## src/rtl/ddr2_imem_loader.sv

```systemverilog
// Copy engine: reads 128-bit lines from DDR2 and writes them as four 32-bit
// words into instruction memory, with a per-line read timeout.
module ddr2_imem_loader #(
    parameter int ADDR_STEP = 8,
    parameter int LEN_W     = 16,
    parameter int TIMEOUT   = 1000000
) (
    input  logic             clk,
    input  logic             reset,
    input  logic             start,
    input  logic [23:0]      src_addr,
    input  logic [11:0]      dst_addr,
    input  logic [LEN_W-1:0] len,
    output logic             ddr2_re,
    output logic [23:0]      ddr2_addr,
    input  logic [127:0]     ddr2_rdata,
    input  logic             ddr2_rend,
    output logic             imem_we,
    output logic [11:0]      imem_a,
    output logic [31:0]      imem_d,
    output logic             busy,
    output logic             done,
    output logic             err
);

    localparam int TW = (TIMEOUT > 2) ? $clog2(TIMEOUT) : 1;
    localparam logic [TW-1:0] T_LIMIT = TW'(TIMEOUT - 1);

    typedef enum logic [2:0] {IDLE, REQ, WAIT, WRITE, RELEASE} state_t;

    state_t             state_r, state_s;
    logic [23:0]        line_addr_r, line_addr_s;
    logic [11:0]        dst_r, dst_s;
    logic [LEN_W-1:0]   left_r, left_s;
    logic [TW-1:0]      tcnt_r, tcnt_s;
    logic [1:0]         k_r, k_s;
    logic [1:0]         k_inc_s;
    logic [127:0]       line_r, line_s;
    logic               ddr2_re_s, imem_we_s, busy_s, done_s, err_s;
    logic [23:0]        ddr2_addr_s;
    logic [11:0]        imem_a_s;
    logic [31:0]        imem_d_s;

    function automatic logic [31:0] word_sel(input logic [127:0] l, input logic [1:0] idx);
        logic [31:0] w;
        case (idx)
            2'd0:    w = l[31:0];
            2'd1:    w = l[63:32];
            2'd2:    w = l[95:64];
            2'd3:    w = l[127:96];
            default: w = 32'd0;
        endcase
        return w;
    endfunction

    // Next-state and next-output computation; every register holds by default.
    always_comb begin
        state_s     = state_r;
        line_addr_s = line_addr_r;
        dst_s       = dst_r;
        left_s      = left_r;
        tcnt_s      = tcnt_r;
        k_s         = k_r;
        line_s      = line_r;
        ddr2_re_s   = ddr2_re;
        ddr2_addr_s = ddr2_addr;
        imem_we_s   = imem_we;
        imem_a_s    = imem_a;
        imem_d_s    = imem_d;
        busy_s      = busy;
        done_s      = done;
        err_s       = err;
        k_inc_s     = k_r + 2'd1;
        case (state_r)
            IDLE: begin
                if (start) begin
                    if (len != {LEN_W{1'b0}}) begin
                        line_addr_s = src_addr;
                        dst_s       = dst_addr;
                        left_s      = len;
                        done_s      = 1'b0;
                        err_s       = 1'b0;
                        busy_s      = 1'b1;
                        ddr2_re_s   = 1'b1;
                        ddr2_addr_s = src_addr;
                        tcnt_s      = {TW{1'b0}};
                        state_s     = REQ;
                    end else begin
                        err_s  = 1'b0;
                        done_s = 1'b1;
                    end
                end else begin
                    state_s = IDLE;
                end
            end
            REQ: begin
                tcnt_s  = tcnt_r + TW'(1);
                state_s = WAIT;
            end
            WAIT: begin
                if (ddr2_rend) begin
                    line_s    = ddr2_rdata;
                    ddr2_re_s = 1'b0;
                    k_s       = 2'd0;
                    imem_we_s = 1'b1;
                    imem_a_s  = dst_r;
                    imem_d_s  = ddr2_rdata[31:0];
                    state_s   = WRITE;
                end else if (tcnt_r == T_LIMIT) begin
                    ddr2_re_s = 1'b0;
                    err_s     = 1'b1;
                    busy_s    = 1'b0;
                    state_s   = IDLE;
                end else begin
                    tcnt_s = tcnt_r + TW'(1);
                end
            end
            WRITE: begin
                if (k_r == 2'd3) begin
                    imem_we_s = 1'b0;
                    dst_s     = dst_r + 12'd4;
                    left_s    = left_r - LEN_W'(1);
                    tcnt_s    = {TW{1'b0}};
                    state_s   = RELEASE;
                end else begin
                    k_s       = k_inc_s;
                    imem_we_s = 1'b1;
                    imem_a_s  = dst_r + {10'd0, k_inc_s};
                    imem_d_s  = word_sel(line_r, k_inc_s);
                end
            end
            RELEASE: begin
                // A completion still high here belongs to the line just written.
                if (!ddr2_rend) begin
                    if (left_r != {LEN_W{1'b0}}) begin
                        line_addr_s = line_addr_r + 24'(ADDR_STEP);
                        ddr2_addr_s = line_addr_r + 24'(ADDR_STEP);
                        ddr2_re_s   = 1'b1;
                        tcnt_s      = {TW{1'b0}};
                        state_s     = REQ;
                    end else begin
                        done_s  = 1'b1;
                        busy_s  = 1'b0;
                        state_s = IDLE;
                    end
                end else if (tcnt_r == T_LIMIT) begin
                    err_s   = 1'b1;
                    busy_s  = 1'b0;
                    state_s = IDLE;
                end else begin
                    tcnt_s = tcnt_r + TW'(1);
                end
            end
            default: begin
                state_s = IDLE;
            end
        endcase
    end

    // State, datapath and output registers.
    always_ff @(posedge clk or posedge reset) begin
        if (reset) begin
            state_r     <= IDLE;
            line_addr_r <= 24'd0;
            dst_r       <= 12'd0;
            left_r      <= {LEN_W{1'b0}};
            tcnt_r      <= {TW{1'b0}};
            k_r         <= 2'd0;
            line_r      <= 128'd0;
            ddr2_re     <= 1'b0;
            ddr2_addr   <= 24'd0;
            imem_we     <= 1'b0;
            imem_a      <= 12'd0;
            imem_d      <= 32'd0;
            busy        <= 1'b0;
            done        <= 1'b0;
            err         <= 1'b0;
        end else begin
            state_r     <= state_s;
            line_addr_r <= line_addr_s;
            dst_r       <= dst_s;
            left_r      <= left_s;
            tcnt_r      <= tcnt_s;
            k_r         <= k_s;
            line_r      <= line_s;
            ddr2_re     <= ddr2_re_s;
            ddr2_addr   <= ddr2_addr_s;
            imem_we     <= imem_we_s;
            imem_a      <= imem_a_s;
            imem_d      <= imem_d_s;
            busy        <= busy_s;
            done        <= done_s;
            err         <= err_s;
        end
    end

endmodule

```

## config.mk

```make
export PLATFORM = asap7
export DESIGN_NAME = ddr2_imem_loader
export DESIGN_NICKNAME = d
export VERILOG_FILES = /design/src/rtl/ddr2_imem_loader.sv
export SDC_FILE = /design/constraint.sdc
export NUM_CORES = 1
export LEC_CHECK = 0
export BUFFER_PORTS_ARGS = -buffer_cell BUFx2_ASAP7_75t_R
export CORE_ASPECT_RATIO = 0.7
export CORE_MARGIN = 0.75
export CORE_UTILIZATION = 25
export CORNER = TC
export CTS_CLUSTER_DIAMETER = 20
export DETAILED_ROUTE_END_ITERATION = 10
export PLACE_DENSITY = 0.49
export SETUP_SLACK_MARGIN = 15.0
export SYNTH_ARGS = -nofsm -noshare
export SYNTH_HDL_FRONTEND = slang
export SYNTH_SLANG_ARGS = --single-unit
```

## constraint.sdc

```tcl
# times in ps, capacitances in fF
create_clock -name clk -period 1910 [get_ports clk]
set_clock_uncertainty 20 [all_clocks]
set_input_delay 95.5 -clock clk [delete_from_list [all_inputs] [get_ports clk]]
set_output_delay 95.5 -clock clk [all_outputs]
set_load 1 [all_outputs]
```

==> impl_results.md, run 1 <==
* Status: finished, final reports clean
* M3 wire len at ~2400 um
* CTS clk-pin slew, worst paths at ~17 ps
* Worst Path Required at about 2000 ps
* Max H-tree Level at 1
* Fin worst setup slack at about 1300 ps
* DP Worst Slack at 1384 ps
* PortBufs at 256
* Post-DP HPWL at roughly 3700 um
* CP startpoint kind: flop
* TritonCTS buffer count at 17
* Worst skew pair latency at approximately 91 ps
* Top_reg_cell synth: DFFASRHQNx1
* Grt ovf at 0
* HP Class: input pin to flop
* Max Freq at around 1.8 GHz
* First-pass GRT wire length at 8120 um
* CP max stage cell: DFFASRHQNx1
* WS Path Type: flop to flop
* Seq cells post-synth at around 250
* DIE AREA at around 900 um^2
* Final core utilization at around 30%
* WP data arrival at approximately 610 ps
* Peak VDD IR at 1250 uV
* Placeable Area at 810 um^2
* Fin area at ~240 um^2
* Die Span Y at 25.4 um
* Clock Tree Root: BUFx8
* Total number of vias at between 15,000 and 20,000
* Largest stage delay, worst path at 108 ps
* Fin crit period at between 500 and 600 ps
* Fin Setup TNS at 0 ps
* CTS tree: built
* Final period utilization at between 20% and 30%
* Routed WL at 5480 um
* Nature of the critical path endpoint: flop
* Leak Pwr at around 0.16 uW
* Setup bufs post-CTS at 0
* Fillers at between 3,000 and 4,000
* Max-slew headroom at under 10%
* DR pass1 iterations at 4
* Max_cap viols at 0
* Ys async rst share at between 90% and 100%
* Via-to-Cell Ratio at 7.30
* Synth cell types at 41
* Worst-Margin Slew at between 300 and 400 ps
* Violation count after the first detailed-routing iteration at 311
* Vias in the first global route at approximately 14,000
* # setup viols final at 0
* Cell row count at 88
* Final ANT Viol Nets at 0
* Unrepaired setup endpoints after global routing: no
* WL/cell at 2.58 um
* DR top layer: M5
* Cell Pwr Density at ~3700 nW/um^2
* Crit-path cells: NAND2x1 > OR3x1 > BUFx6f > BUFx24 > BUFx3 > OR2x2 > OA21x2
* Max-slew violation count at 0
* Nets at between 2,000 and 2,500
* DRC violations left at 0
* Final GP Congestion at approximately 0.53
* Clk sink count at roughly 250
* Longest Clk Path Bufs at 3
* Global Route Usage Sum at ~7%
* Area Growth Syn to Fin at 18.0%
* Ports at between 200 and 300
* Syn Inst Count at ~1,500
* M2 wire length at approximately 2400 um
* Largest net degree at the start of global routing at roughly 140
* CTS Hold Buffers Added at 2
* Syn avg cell area at roughly 0.14 um^2
* Cell Area, Placed at 232 um^2
* Post-CTS Resized at 0
* Inserted Diodes at 0
* Worst-path fanout max at 73
* Netlist Area Pre-Place at 204 um^2
* Yosys warnings at 1
* WL M4 at 423 um
* Die Span X at around 36 um
* Ratio of cells with drive above 1 in the final layout at 36.0%
* Starting Density at 25.1%
* Sequential share of the synthesized area at 46.2%
* Final number of hold-violating endpoints at 0
stage by stage:
step / hold WS [ps] / power, uW / instances
after floorplan: 34.8 / 705 / 1702
after global placement: 36.6 / 766 / 2082
after detailed placement: 37.7 / 769 / 2082
after CTS: 0.726 / 901 / 2114
after global routing: 0.128 / 935 / 2122
final: 6.92 / 896 / 2122
layout make-up:
class	instances	area (um^2)	area share, %
clock buffers	23	6.08	2.53
clock inverters	7	0.685	0.285
inverters	182	8.00	3.33
multi-input cells	915	92.7	38.6
flip-flops and latches	248	94.0	39.1
well taps	221	6.44	2.68
tie cells	248	10.8	4.52
repair buffers	278	21.4	8.91
critical path: cells and delay by family, from the launching register on:
family,cells,cell delay [ps]
AO/OA/AOI/OAI,1,22
buffers and inverters,3,185
AND/OR/NAND/NOR,3,106
flip-flops,1,108
registers in the layout, indices dropped and copies added, names as in the netlist, 2 cells and up:
name,flops
dst_r,12
line_r,122
imem_d,32
imem_a,12
k_r,2
state_r,3
left_r,16
line_addr_r,24
tcnt_r,20
kinds of logic (layout without fill, tap and decap cells):
logic type / count (synthesis) / in the layout / synth area share, %
AOI/OAI and AO/OA: 493 / 493 / 26.3
xor gates and xnor gates: 8 / 8 / 0.630
adders and majority gates: 1 / 1 / 0.100
DFF: 248 / 248 / 46.2
and+or+nand+nor: 413 / 413 / 18.5
buffers and inverters: 291 / 490 / 8.22
other: 1 / 248 / 0.0215
cells in the mapped netlist, types with 9 or more instances:
library cell | n | area [um^2]
NOR2x1 | 20 | 1.75
OR3x1 | 71 | 6.21
AND4x1 | 18 | 1.84
OA211x2 | 88 | 10.3
OAI22x1 | 9 | 1.31
BUFx2 | 96 | 7.00
AND3x1 | 31 | 2.71
OAI21x1 | 52 | 6.07
OR2x2 | 80 | 7.00
OR4x1 | 17 | 1.74
OA21x2 | 162 | 16.5
AND2x2 | 22 | 1.92
AO32x1 | 23 | 2.68
AOI22x1 | 20 | 2.92
AO21x1 | 97 | 8.49
INVx1 | 182 | 7.96
DFFASRHQNx1 | 248 | 94.0
AO22x1 | 11 | 1.44
AOI21x1 | 15 | 1.75
NAND2x1 | 139 | 12.2
final timing paths:
path	start	end	slack (ps)	cells after the start
max	state_r[0]$_DFFE_PP0P_	line_r[26]$_DFFE_PP0P_	1349	7
min	dst_addr[0]	dst_r[0]$_DFFE_PP0P_	7	3
max reg2reg	state_r[0]$_DFFE_PP0P_	line_r[26]$_DFFE_PP0P_	1349	7
min reg2reg	left_r[3]$_DFFE_PP0P_	left_r[3]$_DFFE_PP0P_	37	1
max in group asynchronous	reset	left_r[5]$_DFFE_PP0P_	1665	4
min in group asynchronous	reset	imem_d[30]$_DFFE_PP0P_	9	2
layout by cell type, fill, tap and decap left out, types with 3 or more instances in the layout:
master	netlist	layout
AO21x2	4	4
BUFx3	6	9
AO22x1	11	11
OA21x2	162	162
AND3x1	31	31
AO32x2	3	3
AND4x1	18	18
INVx1	182	181
AO221x1	6	6
NAND2x1	139	139
AOI22x1	20	20
OR4x1	17	17
OR5x1	4	4
BUFx8	0	4
AO21x1	97	97
NOR2x1	20	20
OR3x1	71	71
NAND3x1	3	3
BUFx2	96	265
OR2x2	80	80
TIEHIx1	1	248
BUFx10	0	5
AOI21x1	15	15
DFFASRHQNx1	248	248
OAI21x1	52	52
BUFx16f	0	14
AO32x1	23	23
OAI22x1	9	9
AND2x2	22	22
INVx4	0	3
OA211x2	88	88
XOR2x2	7	7
power by group:
part           internal, uW  total [uW]  switching, uW
Clock                  68.7         131           61.9
Sequential              258         317           58.3
Combinational           221         449            227
Total                   549         896            348
per-layer routing:
metal / vias up / track usage (%)
M7: - / 0
M6: 0 / 0
M5: 0 / 1.63
M4: 212 / 2.12
M3: 794 / 13.1
M2: 8891 / 18.1
M1: 5585 / -
No activity file was read; power rests on OpenSTA's default activity.
==> run 2, diff against run 1 <==
clock period = 540 ps   (was 1910 ps; I/O delays follow)
==> run 2 against run 1 <==
  * Sequential cell count stayed put
  * Worst setup slack got worse by 1300 ps
  * Sequential power increased to 3.5 times the previous value
  * Register-to-register slack got worse by 1300 ps
  * Final cell count grew 32%
  * Die area did not move
  * First-iteration DRC count grew 25%
  * Clock power rose to 3.5 times the previous value
  * Global-route usage is 0.38 points higher
  * Critical path type unchanged
  * Largest power group unchanged
  * Highest routed layer unchanged
==> impl_results.md, run 2 (synthesis results as in run 1) <==
* Status: finished, final reports clean
* PortBufs at about 260
* Violation count after the first detailed-routing iteration at just under 400
* Leak Pwr at ~0.22 uW
* Routed WL at a little under 6000 um
* Cell mode on critical path: AND4x1
* CTS clk-pin slew, worst paths at between 20 and 25 ps
* Storage element area at 94.0 um^2
* WP data arrival at roughly 520 ps
* Largest regs: line_r x122, imem_d x32, line_addr_r x24
* WS Path Type: flop to flop
* Via-to-Cell Ratio at approximately 6.6
* Grt ovf at 0
* Cell row count at ~90
* Vias in the first global route at 16,400
* Inserted Diodes at 0
* DR pass1 iterations at 4
* CTS Hold Buffers Added at approximately 430
* Clock Tree Root: BUFx8
* Hold path cells at 6
* CTS tree: built
* Die Span Y at 25.4 um
* Worst reg2reg path startpoint: state_r[2]$_DFFE_PP0P_
* Nets at about 2,700
* Worst Reg-to-Reg Cells at 6
* Setup bufs post-CTS at 0
* Worst Path Required at 585 ps
* Delay-heaviest family, CP: simple AND/OR/NAND/NOR gates
* Commonest non-fill, non-tap cell in the layout: BUFx2
* WP buf/inv at 1
* Longest Clk Path Bufs at 3
* DIE AREA at around 900 um^2
* First-pass GRT wire length at between 8000 and 9000 um
* Crit-path cells: INVx1 > OR4x1 > AND4x1 > AND3x2 > AND4x1 > AO21x1
* Fillers at between 3,000 and 4,000
* Worst-Margin Slew at ~320 ps
* Max H-tree Level at 1
* TritonCTS buffer count at 17
* Max reg flops at approximately 120
* Setup slack, reg-to-reg at 61 ps
* Max-slew headroom at less than 1%
* Max Freq at around 2.1 GHz
* Fin crit period at between 400 and 500 ps
* Cell Pwr Density at between 10,000 and 15,000 nW/um^2
* Hold WS at approximately 3.4 ps
* CP max stage cell: DFFASRHQNx1
* Fin Setup TNS at 0 ps
* Worst-path fanout max at 27
* Multi-input gate area in the final layout at a little over 90 um^2
* Global Route Usage Sum at 7.49%
* Final period utilization at 88.6%
* # setup viols final at 0
* Final number of hold-violating endpoints at 0
* Clk sink count at around 250
* Peak VDD IR at between 4000 and 5000 uV
* Unrepaired setup endpoints after global routing: no
* Post-DP HPWL at approximately 3700 um
* Total number of vias at 18,544
* Nature of the critical path endpoint: flop
* CP startpoint kind: flop
* Final GP Congestion at 0.533
* Hold Crit Start: ddr2_rdata[78]
* Final ANT Viol Nets at 0
* DRC violations left at 0
* Placeable Area at between 800 and 900 um^2
* Commonest cells after routing, fill and taps aside: 927 x BUFx2, 248 x DFFASRHQNx1, 248 x TIEHIx1, 181 x INVx1, 162 x OA21x2
* HP Class: input pin to flop
* Area Growth Syn to Fin at 42.3%
* Biggest register: line_r
* Starting Density at about 25%
* Worst skew pair latency at about 90 ps
* Die Span X at roughly 36 um
* Worst hold path endpoint: line_r[78]$_DFFE_PP0P_
* Largest net degree at the start of global routing at ~120
* Ports at roughly 260
* WL/cell at around 2.1 um
* R2R Path End: tcnt_r[18]$_DFFE_PP0P_
* Max-slew violation count at 0
* Ratio of cells with drive above 1 in the final layout at between 50% and 60%
* Max_cap viols at 0
* Largest stage delay, worst path at 104 ps
==> run 2: report_power, final <==
group          internal, uW  switching [uW]  leakage (uW)
clock network           237             225        0.0103
logic                   971             892         0.161
registers               914             188        0.0448
total                  2120            1300         0.216
==> run 2: how the worst max path moves through the flow <==
stage,depth (start not counted),slack [ps],endpoint,startpoint
final,6,61,tcnt_r[18]$_DFFE_PP0P_,state_r[2]$_DFFE_PP0P_
after global routing,6,53,tcnt_r[18]$_DFFE_PP0P_,state_r[2]$_DFFE_PP0P_
after CTS,6,71,tcnt_r[18]$_DFFE_PP0P_,state_r[2]$_DFFE_PP0P_
after detailed placement,6,78,tcnt_r[18]$_DFFE_PP0P_,state_r[2]$_DFFE_PP0P_
after global placement,6,89,tcnt_r[18]$_DFFE_PP0P_,state_r[2]$_DFFE_PP0P_
after floorplan,11,146,imem_a[11]$_DFFE_PP0P_,k_r[0]$_DFFE_PP0P_
==> run 2: cell type report <==
cell class                      count  share of cell area [%]
Tie cell                          248                    3.75
Inverter                          182                    2.78
Sequential cell                   248                    32.5
Tap cell                          221                    2.23
Multi-Input combinational cell    915                    32.0
Clock buffer                       22                    2.02
Timing Repair Buffer              951                    24.4
Clock inverter                      8                   0.327
==> run 2: per-layer routing <==
metal,global-route usage [%],routed length [um]
M7,0,0
M6,0,0
M5,1.32,177
M4,2.02,514
M3,14.6,2780
M2,18.6,2430
==> run 2: worst min-delay path, cell delays in order <==
cell and delay, ps:
BUFx2 15, BUFx2 17, BUFx2 17, OR2x2 21, BUFx2 17, OA21x2 15
==> run 2: stage by stage <==
stage	utilization [%]	area [um^2]	total power, uW	cells	setup slack (ps)
after global routing	35.8	290	3570	2795	52.6
after detailed placement	28.8	233	2730	2093	78.0
after global placement	28.8	233	2720	2093	88.6
after CTS	33.5	271	3390	2548	70.7
final	35.8	290	3430	2795	61.3
after floorplan	-	214	2490	1702	146
